$ cat config.mk
export PLATFORM = asap7
export DESIGN_NAME = urv_regfile_seq_flat
export DESIGN_NICKNAME = d
export VERILOG_FILES = /design/src/rtl/urv_regfile_seq_if.sv /design/src/rtl/urv_regfile_seq.sv /design/src/flat_wrapper.sv
export SDC_FILE = /design/constraint.sdc
export NUM_CORES = 1
export LEC_CHECK = 0
export BUFFER_PORTS_ARGS = -buffer_cell BUFx2_ASAP7_75t_R
export CAP_MARGIN = 40
export CORE_UTILIZATION = 48
export CORNER = TC
export DETAILED_ROUTE_END_ITERATION = 8
export GPL_TIMING_DRIVEN = 0
export MAX_ROUTING_LAYER = M5
export PLACE_DENSITY_LB_ADDON = 0.25
export RECOVER_POWER = 25
export SLEW_MARGIN = 30
export SYNTH_ARGS = -nofsm -noshare
export SYNTH_HDL_FRONTEND = slang
export SYNTH_SLANG_ARGS = --single-unit
$ cat constraint.sdc
# times in ps, capacitances in fF
create_clock -name clk_i -period 410 [get_ports clk_i]
set_clock_uncertainty 15 [all_clocks]
set_input_delay 20.5 -clock clk_i [delete_from_list [all_inputs] [get_ports clk_i]]
set_output_delay 20.5 -clock clk_i [all_outputs]
set_load 1 [all_outputs]
$ cat src/rtl/urv_regfile_seq_if.sv
// rtl/urv_regfile_seq_if.sv - writeback, debug and register-file port bundle for urv_regfile_seq
interface urv_regfile_seq_if;
    logic [4:0]  w_rd_i;
    logic [31:0] w_rd_value_i;
    logic        w_rd_store_i;
    logic [4:0]  pipe_rs_i;
    logic        pipe_idle_i;
    logic        stall_o;
    logic        dbg_req_i;
    logic        dbg_we_i;
    logic [4:0]  dbg_addr_i;
    logic [31:0] dbg_wdata_i;
    logic        dbg_ack_o;
    logic [31:0] dbg_rdata_o;
    logic [4:0]  rf_waddr_o;
    logic [31:0] rf_wdata_o;
    logic        rf_we_o;
    logic [4:0]  rf_raddr_o;
    logic [31:0] rf_q_i;
    logic        init_done_o;

    modport slave (
        input  w_rd_i, w_rd_value_i, w_rd_store_i, pipe_rs_i, pipe_idle_i,
        input  dbg_req_i, dbg_we_i, dbg_addr_i, dbg_wdata_i, rf_q_i,
        output stall_o, dbg_ack_o, dbg_rdata_o, rf_waddr_o, rf_wdata_o,
        output rf_we_o, rf_raddr_o, init_done_o
    );

    modport master (
        output w_rd_i, w_rd_value_i, w_rd_store_i, pipe_rs_i, pipe_idle_i,
        output dbg_req_i, dbg_we_i, dbg_addr_i, dbg_wdata_i, rf_q_i,
        input  stall_o, dbg_ack_o, dbg_rdata_o, rf_waddr_o, rf_wdata_o,
        input  rf_we_o, rf_raddr_o, init_done_o
    );
endinterface

$ cat src/rtl/urv_regfile_seq.sv
// rtl/urv_regfile_seq.sv - register-file port sequencer: reset sweep, writeback pass-through, debug access
module urv_regfile_seq #(
    parameter logic [31:0] INIT_VALUE = 32'h0,
    parameter bit          INIT_EN    = 1'b1
) (
    input  logic             clk_i,
    input  logic             rst_i,
    urv_regfile_seq_if.slave bus
);
    localparam logic [2:0] S_INIT   = 3'd0;
    localparam logic [2:0] S_IDLE   = 3'd1;
    localparam logic [2:0] S_DRAIN  = 3'd2;
    localparam logic [2:0] S_ACCESS = 3'd3;
    localparam logic [2:0] S_RDWAIT = 3'd4;
    localparam logic [2:0] S_ACK    = 3'd5;

    logic [2:0]  state_q, state_d;
    logic [4:0]  cnt_q, cnt_d;
    logic [31:0] dbg_rdata_q, dbg_rdata_d;
    logic        init_done_q, init_done_d;

    logic        pipe_wr;
    logic        rf_we;
    logic [4:0]  rf_waddr;
    logic [31:0] rf_wdata;
    logic [4:0]  rf_raddr;

    assign pipe_wr = bus.w_rd_store_i && (bus.w_rd_i != 5'd0);

    always_comb begin
        state_d     = state_q;
        cnt_d       = cnt_q;
        dbg_rdata_d = dbg_rdata_q;
        init_done_d = init_done_q;
        rf_we       = pipe_wr;
        rf_waddr    = bus.w_rd_i;
        rf_wdata    = bus.w_rd_value_i;
        rf_raddr    = bus.pipe_rs_i;
        case (state_q)
            S_INIT: begin
                // cnt starts at 1 and saturates at 31, so x0 is never swept
                rf_we    = 1'b1;
                rf_waddr = cnt_q;
                rf_wdata = INIT_VALUE;
                if (cnt_q == 5'd31) begin
                    state_d     = S_IDLE;
                    init_done_d = 1'b1;
                end else begin
                    cnt_d = cnt_q + 5'd1;
                end
            end
            S_IDLE: begin
                if (bus.dbg_req_i) state_d = S_DRAIN;
            end
            S_DRAIN: begin
                if (bus.pipe_idle_i) state_d = S_ACCESS;
            end
            S_ACCESS: begin
                rf_raddr = bus.dbg_addr_i;
                // a late pipeline writeback owns the write port; retry next cycle
                if (!pipe_wr) begin
                    if (bus.dbg_we_i) begin
                        rf_we    = (bus.dbg_addr_i != 5'd0);
                        rf_waddr = bus.dbg_addr_i;
                        rf_wdata = bus.dbg_wdata_i;
                        state_d  = S_ACK;
                    end else begin
                        state_d = S_RDWAIT;
                    end
                end
            end
            S_RDWAIT: begin
                dbg_rdata_d = (bus.dbg_addr_i == 5'd0) ? 32'h0 : bus.rf_q_i;
                state_d     = S_ACK;
            end
            S_ACK: begin
                state_d = S_IDLE;
            end
            default: begin
                state_d = S_IDLE;
            end
        endcase
    end

    always_ff @(posedge clk_i) begin
        if (rst_i) begin
            state_q     <= INIT_EN ? S_INIT : S_IDLE;
            cnt_q       <= 5'd1;
            dbg_rdata_q <= 32'h0;
            init_done_q <= ~INIT_EN;
        end else begin
            state_q     <= state_d;
            cnt_q       <= cnt_d;
            dbg_rdata_q <= dbg_rdata_d;
            init_done_q <= init_done_d;
        end
    end

    assign bus.stall_o     = (state_q != S_IDLE);
    assign bus.dbg_ack_o   = (state_q == S_ACK);
    assign bus.dbg_rdata_o = dbg_rdata_q;
    assign bus.rf_we_o     = rf_we;
    assign bus.rf_waddr_o  = rf_waddr;
    assign bus.rf_wdata_o  = rf_wdata;
    assign bus.rf_raddr_o  = rf_raddr;
    assign bus.init_done_o = init_done_q;
endmodule

$ cat src/flat_wrapper.sv
// flat-port wrapper written by rule: the top's interface ports become plain ports
module urv_regfile_seq_flat 
#(
    parameter logic [31:0] INIT_VALUE = 32'h0,
    parameter bit          INIT_EN    = 1'b1
)
  (clk_i, rst_i, bus_w_rd_i, bus_w_rd_value_i, bus_w_rd_store_i, bus_pipe_rs_i, bus_pipe_idle_i, bus_dbg_req_i, bus_dbg_we_i, bus_dbg_addr_i, bus_dbg_wdata_i, bus_rf_q_i, bus_stall_o, bus_dbg_ack_o, bus_dbg_rdata_o, bus_rf_waddr_o, bus_rf_wdata_o, bus_rf_we_o, bus_rf_raddr_o, bus_init_done_o);
  urv_regfile_seq_if bus_i ();
  input  logic clk_i;
  input  logic rst_i;
  input wire logic [$bits(bus_i.w_rd_i)-1:0] bus_w_rd_i;
  input wire logic [$bits(bus_i.w_rd_value_i)-1:0] bus_w_rd_value_i;
  input wire logic [$bits(bus_i.w_rd_store_i)-1:0] bus_w_rd_store_i;
  input wire logic [$bits(bus_i.pipe_rs_i)-1:0] bus_pipe_rs_i;
  input wire logic [$bits(bus_i.pipe_idle_i)-1:0] bus_pipe_idle_i;
  input wire logic [$bits(bus_i.dbg_req_i)-1:0] bus_dbg_req_i;
  input wire logic [$bits(bus_i.dbg_we_i)-1:0] bus_dbg_we_i;
  input wire logic [$bits(bus_i.dbg_addr_i)-1:0] bus_dbg_addr_i;
  input wire logic [$bits(bus_i.dbg_wdata_i)-1:0] bus_dbg_wdata_i;
  input wire logic [$bits(bus_i.rf_q_i)-1:0] bus_rf_q_i;
  output wire logic [$bits(bus_i.stall_o)-1:0] bus_stall_o;
  output wire logic [$bits(bus_i.dbg_ack_o)-1:0] bus_dbg_ack_o;
  output wire logic [$bits(bus_i.dbg_rdata_o)-1:0] bus_dbg_rdata_o;
  output wire logic [$bits(bus_i.rf_waddr_o)-1:0] bus_rf_waddr_o;
  output wire logic [$bits(bus_i.rf_wdata_o)-1:0] bus_rf_wdata_o;
  output wire logic [$bits(bus_i.rf_we_o)-1:0] bus_rf_we_o;
  output wire logic [$bits(bus_i.rf_raddr_o)-1:0] bus_rf_raddr_o;
  output wire logic [$bits(bus_i.init_done_o)-1:0] bus_init_done_o;
  assign bus_i.w_rd_i = bus_w_rd_i;
  assign bus_i.w_rd_value_i = bus_w_rd_value_i;
  assign bus_i.w_rd_store_i = bus_w_rd_store_i;
  assign bus_i.pipe_rs_i = bus_pipe_rs_i;
  assign bus_i.pipe_idle_i = bus_pipe_idle_i;
  assign bus_i.dbg_req_i = bus_dbg_req_i;
  assign bus_i.dbg_we_i = bus_dbg_we_i;
  assign bus_i.dbg_addr_i = bus_dbg_addr_i;
  assign bus_i.dbg_wdata_i = bus_dbg_wdata_i;
  assign bus_i.rf_q_i = bus_rf_q_i;
  assign bus_stall_o = bus_i.stall_o;
  assign bus_dbg_ack_o = bus_i.dbg_ack_o;
  assign bus_dbg_rdata_o = bus_i.dbg_rdata_o;
  assign bus_rf_waddr_o = bus_i.rf_waddr_o;
  assign bus_rf_wdata_o = bus_i.rf_wdata_o;
  assign bus_rf_we_o = bus_i.rf_we_o;
  assign bus_rf_raddr_o = bus_i.rf_raddr_o;
  assign bus_init_done_o = bus_i.init_done_o;
  urv_regfile_seq #(.INIT_VALUE(INIT_VALUE), .INIT_EN(INIT_EN)) u_core (.clk_i(clk_i), .rst_i(rst_i), .bus(bus_i));
endmodule
==> flow_summary.ini, run 1 <==
[worst_setup_path]
crit_start = u_core.state_q[1]$_SDFFE_PP0P_
critPathCaptureType = output pin
r2r_end = u_core.cnt_q[2]$_SDFFE_PP0P_
crit_path_max_incr_delay_ps = 71
cpMostUsedCell = BUFx6f
rrSetupSlack_ps = 113
ff2ff_path_depth = 6
crit_buf_inv = 4
cp-start-kind = register
required_ps = 375
worst-path-stages = 8
crit_chain = BUFx6f > INVx3 > AND3x2 > AND3x4 > NOR2x2 > BUFx6f > AO22x2 > BUFx2
rr_startpoint = u_core.state_q[2]$_SDFFE_PP0P_
crit_slowest_cell = DFFHQNx1
path_class = register to output pin
cp_data_arrival_time_ps = 343
critPathTopFamily = simple AND/OR/NAND/NOR gates
critPathMaxFanout = 10

[synth]
synth-async-reset-ratio = 0
netlist_instances = 333
synth_top_cell_area_share = 0.3142
avgSynthCellArea_sq_um = 0.1143
yosys_warnings = 1
synth_common_cells = INVx1, DFFHQNx1, OR3x1, NOR2x1, OA21x2
synth_most_common_cell = INVx1
syn-num-nets = 450
yosysSeqAreaShare = 0.3142
ys_top_cells_by_area = DFFHQNx1, AO22x2, OR3x1, OA21x2, NOR2x1
synth_ff_type = DFFHQNx1
synth.distinct_cells = 32
synth_top_area_cell = DFFHQNx1
ys_ff_latch = 41
syn_area_sq_um = 38.05

[sta]
layout_min_cycle_time_ps = 378.7
period_share = 0.9238
setup_viol = 0
fmax_mhz = 2640
rsz0062_at_grt = no
slew_viol_final = 0
worstMarginPinSlew_ps = 59.71
hold_viol_final = 0
final.setup.worst_slack_ps = 31.26
relSlewSlack = 0.8134
setup_tns_ps = 0

[hold_path]
holdPathStages = 6
min_path_type = input port to register
holdPathEnd = u_core.bus.dbg_rdata_o[11]$_SDFFE_PP0P_
hold_start = bus_rf_q_i[11]

[finish]
layout-drive-gt1-share = 0.6035
stdcell_count = 634
area_growth_pct = 50.38
final_area_sq_um = 57.23
nets = 687
nFillCells = 402
n_antenna_cell = 0

[die]
ios = 195
die_y_um = 10.90
start_util = 0.4973
die-area_sq_um = 118.9
coreArea_sq_um = 76.52
die-width_um = 10.90
rows = 32

[global_route]
grt_max_degree = 13
grt_first_pass_wirelength_mm = 1.729
grt_usage = 0.1430
grt_pass1_vias = 3722
grt_overflow = 0

[placed_design]
io_buffer_count = 193
dp.cells = 590
pre_cts_ws_ps = 98.78
place.gp.congestion = 0.6020
placed_area_sq_um = 53.99
dp_hpwl_um = 853.8

[clock_network]
clock_sinks = 41
cts_made_buffers = 5
clkTransAtPathRegs_ps = 40
clock-root-buffer = BUFx2
cts_buffer_depth = 2
insertion_delay_ps = 55
cts_setup_buffers = 0
htreeDepth = 2
cts_tree = built

[route]
wl_per_cell_um = 1.715
vias_per_cell = 5.956
wl_mm = 1.087
detail-route-antenna-nets = 0
dr.pass1.iters = 4
vias = 3776
drt_iter0_drc = 47
drc = 0

[power_and_ir_drop]
vdd_ir_drop_max_mv = 1.774
leakage_uw = 0.06049
p_per_area_mw_per_mm2 = 5152

[run_status]
outcome = completed

[run]
cap_violations = 0
worst reg2reg max path, stage by stage, from the launching register on:
cell and delay, ps:
DFFHQNx1 81, INVx1 32, OR2x2 30, BUFx3 25
OR4x1 49, XOR2x2 38, AND2x2 19
layout by cell type (no fill, tap or decap), drive strengths merged:
| cell | Yosys | layout |
|---|---|---|
| OAI21 | 1 | 1 |
| OR3 | 38 | 38 |
| OA31 | 1 | 1 |
| INV | 75 | 76 |
| OR4 | 4 | 4 |
| AND3 | 8 | 8 |
| NOR2 | 38 | 38 |
| OA21 | 32 | 32 |
| AND5 | 1 | 1 |
| XOR2 | 1 | 1 |
| OR5 | 2 | 2 |
| AO221 | 5 | 5 |
| AOI21 | 3 | 3 |
| AND2 | 10 | 10 |
| OA211 | 2 | 2 |
| DFFHQN | 41 | 41 |
| AO22 | 32 | 32 |
| NAND2 | 5 | 5 |
| AOI221 | 1 | 1 |
| OR2 | 2 | 2 |
| AO21 | 8 | 8 |
| BUF | 23 | 259 |
area by class of cell:
type	instances	area [sq um]	share of cell area
timing repair buffer	230	16.77	0.2930
buffer	23	2.318	0.04051
inverter	75	3.324	0.05809
clock buffer	6	0.4374	0.007643
clock inverter	1	0.1021	0.001783
sequential	41	11.96	0.2089
tap	64	1.866	0.03261
multi-input combinational	194	20.46	0.3575
sequential cells by signal, indices dropped and copies added (netlist names):
name and flops:
u_core.bus.init_done_o 1, u_core.bus.dbg_rdata_o 32, u_core.state_q 3, u_core.cnt_q 5
layer usage:
layer / wire, um / global-route usage / up-vias
M1: - / - / 1568
M2: 394 / 0.2277 / 1821
M3: 473 / 0.2107 / 290
M4: 133 / 0.04881 / 97
M5: 85 / 0.05174 / 0
M6: 0 / - / 0
M7: 0 / - / -
how the worst max path moves through the flow:
stage / to
CTS: bus_rf_wdata_o[20]
floorplan: u_core.cnt_q[2]$_SDFFE_PP0P_
global route: bus_rf_wdata_o[20]
global placement: bus_rf_wdata_o[15]
detailed placement: bus_rf_wdata_o[1]
finish: bus_rf_wdata_o[13]
metrics by stage:
step / util / hold slack (ps) / power [uW]
2_1_floorplan: - / 34.61 / 194.2
3_3_place_gp: 0.7056 / 38.45 / 236.9
3_5_place_dp: 0.7056 / 39.07 / 238.0
4_1_cts: 0.7479 / 4.579 / 295.2
5_1_grt: 0.7479 / 4.060 / 303.2
6_report: 0.7479 / 4.911 / 294.8
report_power, final:
| part | switching (uW) | leakage (uW) | internal (uW) |
|---|---|---|---|
| logic | 45.4 | 0.0510 | 65.8 |
| clock network | 39.6 | 0.000537 | 16.5 |
| registers | 4.45 | 0.00899 | 123 |
| total | 89.4 | 0.0605 | 205 |
kinds of logic after synthesis:
kind of cell,synth area share
compound gates,0.2747
xor+xnor,0.004215
buf+inv,0.1483
flops,0.3142
simple gates,0.2586
repair_timing:
| action | CTS | global route |
|---|---|---|
| gates resized for setup | 0 | 0 |
| hold buffers | 37 | 0 |
| hold endpoints to repair | 34 | 0 |
No activity file was read; power rests on OpenSTA's default activity.
==> inputs of run 2 (changes only) <==
- CELL_PAD_IN_SITES_DETAIL_PLACEMENT: not set -> 1
- CELL_PAD_IN_SITES_GLOBAL_PLACEMENT: not set -> 2
- CORE_UTILIZATION: 48 -> 26
==> run 2 against run 1 <==
Maximum frequency down 1.2%. Clock power up 45%. Count of clock-buffer cells in the layout up 2. Worst setup slack worse by 4.7 ps. Sequential power about the same. First-iteration DRC count up 40%. Die area up 67%. Utilization down 34 points. Final cell count up 3.9%. Combinational power about the same. Wire length up 14%. Critical endpoint unchanged. Largest power group unchanged.
==> flow_summary.ini, run 2 (same netlist as run 1, synthesis figures left out) <==
[sta]
setup_tns_ps = 0
hold_viol_final = 0
setup_viol = 0
relSlewSlack = 0.8068
worstMarginPinSlew_ps = 61.83
period_share = 0.9352
rsz0062_at_grt = no
slew_viol_final = 0
fmax_mhz = 2608
layout_min_cycle_time_ps = 383.4

[worst_setup_path]
cp-start-kind = register
cp_data_arrival_time_ps = 348
critPathMaxFanout = 10
path_class = register to output pin
required_ps = 375
critPathCaptureType = output pin

[finish]
layout_commonest_cell = BUFx2
n_antenna_cell = 0
largest_reg_flops = 32
final_area_sq_um = 58.33
post-route-util = 0.4078
nets = 687
layout-drive-gt1-share = 0.6042
final_cell_mix = BUFx2, INVx1, DFFHQNx1
area_growth_pct = 53.29

[run]
cap_violations = 0

[die]
die-area_sq_um = 198.7
rows = 44
coreArea_sq_um = 143.1
die_y_um = 14.10
ios = 195
start_util = 0.2660
die-width_um = 14.10

[clock_network]
clock_sinks = 41
hold_buffers = 37
cts_setup_buffers = 0
insertion_delay_ps = 58
cts_tree = built
clkTransAtPathRegs_ps = 24
clock-root-buffer = BUFx4
cts_buffer_depth = 2
cts_made_buffers = 5
htreeDepth = 2
cts_resized = 0

[placed_design]
dp_hpwl_um = 999.6
place.gp.congestion = 0.6794
io_buffer_count = 193
placed_area_sq_um = 54.69

[power_and_ir_drop]
vdd_ir_drop_max_mv = 1.320
leakage_uw = 0.06113
p_per_area_mw_per_mm2 = 5503
total_power_uw = 321.0

[global_route]
grt_max_degree = 13
grt_first_pass_wirelength_mm = 1.914
grt_overflow = 0
grt_usage = 0.09837
grt_pass1_vias = 3863

[route]
wl_per_cell_um = 1.877
drt_iter0_drc = 66
detail-route-antenna-nets = 0
vias = 3774
wl_mm = 1.237
drc = 0
dr.pass1.iters = 2
vias_per_cell = 5.727

[run_status]
outcome = completed

[hold_path]
min_path_type = input port to register
-- run 2: worst max-delay path, stage by stage, from the launching register on --
cell,delay (ps)
DFFHQNx1,67
BUFx6f,30
INVx3,10
AND3x2,42
AND3x4,35
NOR2x2,23
BUFx6f,30
AO22x2,27
BUFx2,20
-- run 2: power breakdown --
group          internal (uW)  switching [uW]
clock network           41.1            40.2
registers                123            4.34
logic                   65.8            46.1
-- run 2: layout make-up --
type | count | area, sq um
plain buffers | 23 | 2.318
clock buffers | 8 | 0.9477
fillers | 1032 | 84.72
inverters | 75 | 3.324
multi-input cells | 194 | 20.46
flip-flops and latches | 41 | 11.96
well taps | 88 | 2.566
repair buffers | 230 | 16.77
-- run 2: per-stage QoR --
step	hold WS (ps)	instances	setup WS, ps
floorplan	34.61	333	130.0
global placement	38.90	614	96.19
detailed placement	38.95	614	93.75
CTS	4.645	659	25.07
global route	3.127	659	12.59
finish	6.851	659	26.56
-- run 2: worst paths after layout --
kind	from	to	slack, ps	cells after the start
setup / recovery	u_core.state_q[1]$_SDFFE_PP0P_	bus_rf_wdata_o[13]	27	8
hold / removal	bus_rf_q_i[5]	u_core.bus.dbg_rdata_o[5]$_SDFFE_PP0P_	7	6
setup reg to reg	u_core.state_q[2]$_SDFFE_PP0P_	u_core.cnt_q[2]$_SDFFE_PP0P_	114	6
hold reg to reg	u_core.bus.init_done_o$_SDFFE_PP0P_	u_core.bus.init_done_o$_SDFFE_PP0P_	38	1
-- run 2: metal layers --
metal	share of wire	GRT usage	wire (um)	up-vias
M1	-	-	-	1569
M2	0.42	0.1734	516	1883
M3	0.40	0.1333	498	231
M4	0.11	0.03298	135	91
M5	0.070	0.03231	87	0
M6	0	-	0	0
M7	0	-	0	-
==> inputs of run 3 (changes only) <==
- CORE_MARGIN: not set -> 3
==> run 3 against run 2 <==
Via count rose by 1.1%. Total power fell by 3.1%. First-iteration DRC count is 11% lower. Global-route usage shrank 2.2 points. Sequential cell count unchanged. Worst hold slack gained 0.19 ps. Sequential share of layout area is 0.082 points higher. Final area down 0.40%. Register-to-register slack got worse by 6 ps. Utilization grew 0.78 points. Sequential power hardly changed.
==> flow_summary.ini, run 3 (same netlist as run 1, synthesis figures left out) <==
[clock_network]
clock-root-buffer = BUFx4
cts_setup_buffers = 0
cts_tree = built
cts_made_buffers = 5
insertion_delay_ps = 57
cts_buffer_depth = 2
clkTransAtPathRegs_ps = 26
htreeDepth = 2
clock_sinks = 41

[worst_setup_path]
critPathCaptureType = output pin
cp_data_arrival_time_ps = 346
crit_buf_inv = 4
cpMostUsedCell = BUFx6f
critPathMaxFanout = 10
path_class = register to output pin
crit_path_max_incr_delay_ps = 67
crit_chain = BUFx6f > INVx3 > AND3x2 > AND3x4 > NOR2x2 > BUFx6f > AO22x2 > BUFx2
cp-start-kind = register
crit_slowest_cell = DFFHQNx1
required_ps = 375
critPathTopFamily = simple AND/OR/NAND/NOR gates

[sta]
worstMarginPinSlew_ps = 64.81
rsz0062_at_grt = no
hold_viol_final = 0
slew_viol_final = 0
period_share = 0.9307
layout_min_cycle_time_ps = 381.6
relSlewSlack = 0.7975
setup_tns_ps = 0
setup_viol = 0
fmax_mhz = 2621
fin_hold_ws_ps = 7.042

[finish]
nets = 687
area_growth_pct = 52.68
nFillCells = 1015
final_cell_mix = BUFx2, INVx1, DFFHQNx1
layout-drive-gt1-share = 0.6042
largest_reg_flops = 32
n_antenna_cell = 0
layout_commonest_cell = BUFx2

[global_route]
grt_first_pass_wirelength_mm = 2.357
grt_max_degree = 13
grt_usage = 0.07650
grt_overflow = 0
grt_pass1_vias = 3928

[power_and_ir_drop]
clkPwrFrac = 0.225
p_int_uw = 219.2
p_comb_frac = 0.365
p_sw_frac = 0.2953
p_switching_uw = 91.88
seqPwrFrac = 0.411
vdd_ir_drop_max_mv = 1.443
leakage_uw = 0.06083
p_per_area_mw_per_mm2 = 5356

[route]
vias = 3817
vias_per_cell = 5.810
wl_per_cell_um = 2.522
wl_mm = 1.657
dr.pass1.iters = 2
drt_iter0_drc = 59
detail-route-antenna-nets = 0
drc = 0

[run]
cap_violations = 0

[die]
die-area_sq_um = 327.5
start_util = 0.2722
coreArea_sq_um = 139.8
ios = 195
die_y_um = 18.10
rows = 43
die-width_um = 18.10

[placed_design]
place.gp.congestion = 0.5727
io_buffer_count = 193
dp_hpwl_mm = 1.396

[run_status]
outcome = completed

[hold_path]
min_path_type = input port to register
==> run 3: power groups by stage <==
stage          Sequential [uW]  Clock (uW)  Combinational (uW)
6_report                   128        70.0                 113
4_1_cts                    128        72.4                 115
2_1_floorplan              132           0                61.7
5_1_grt                    128        76.6                 120
3_5_place_dp               133           0                 109
3_3_place_gp               133           0                 109
==> run 3: per-stage QoR <==
| step | utilization | worst slack (ps) | total power [uW] | area, sq um | instances |
|---|---|---|---|---|---|
| 2_1_floorplan | - | 130.0 | 194.2 | 38.05 | 333 |
| 3_3_place_gp | 0.3908 | 95.21 | 241.4 | 54.63 | 612 |
| 3_5_place_dp | 0.3908 | 93.64 | 241.8 | 54.63 | 612 |
| 4_1_cts | 0.4156 | 26.48 | 315.6 | 58.10 | 657 |
| 5_1_grt | 0.4156 | 14.17 | 325.2 | 58.10 | 657 |
| 6_report | 0.4156 | 28.40 | 311.2 | 58.10 | 657 |
==> run 3: worst paths after layout <==
kind | start | endpoint | slack (ps) | cells past startpoint
max reg2reg | u_core.state_q[2]$_SDFFE_PP0P_ | u_core.cnt_q[2]$_SDFFE_PP0P_ | 108 | 6
min reg2reg | u_core.bus.init_done_o$_SDFFE_PP0P_ | u_core.bus.init_done_o$_SDFFE_PP0P_ | 39 | 1
max | u_core.state_q[1]$_SDFFE_PP0P_ | bus_rf_wdata_o[9] | 28 | 8
min | bus_rf_q_i[10] | u_core.bus.dbg_rdata_o[10]$_SDFFE_PP0P_ | 7 | 6
==> run 3: layout make-up <==
class	instances	area (sq um)	area share
Clock buffer	7	0.6998	0.01205
Sequential cell	41	11.96	0.2058
Timing Repair Buffer	230	16.77	0.2886
Buffer	23	2.318	0.03990
Multi-Input combinational cell	194	20.46	0.3521
Clock inverter	1	0.07290	0.001255
Inverter	75	3.324	0.05721
Tap cell	86	2.508	0.04316
==> run 3: worst register-to-register path: stages (launching register included) <==
cell and delay [ps]:
DFFHQNx1 80, INVx1 33, OR2x2 30, BUFx3 25
OR4x1 50, XOR2x2 38, AND2x2 19
==> run 3: what timing repair did <==
| action | in CTS | in global routing |
|---|---|---|
| hold buffers | 37 | 0 |
| gates resized for setup | 0 | 0 |
| endpoints found under the hold margin | 35 | 0 |
==> run 3: per-layer routing <==
metal	vias up	GRT usage	wire length, um
M5	0	0.03303	185
M4	125	0.03353	208
M6	0	-	0
M1	1569	-	-
M2	1881	0.1169	611
M7	-	-	0
M3	242	0.1063	652
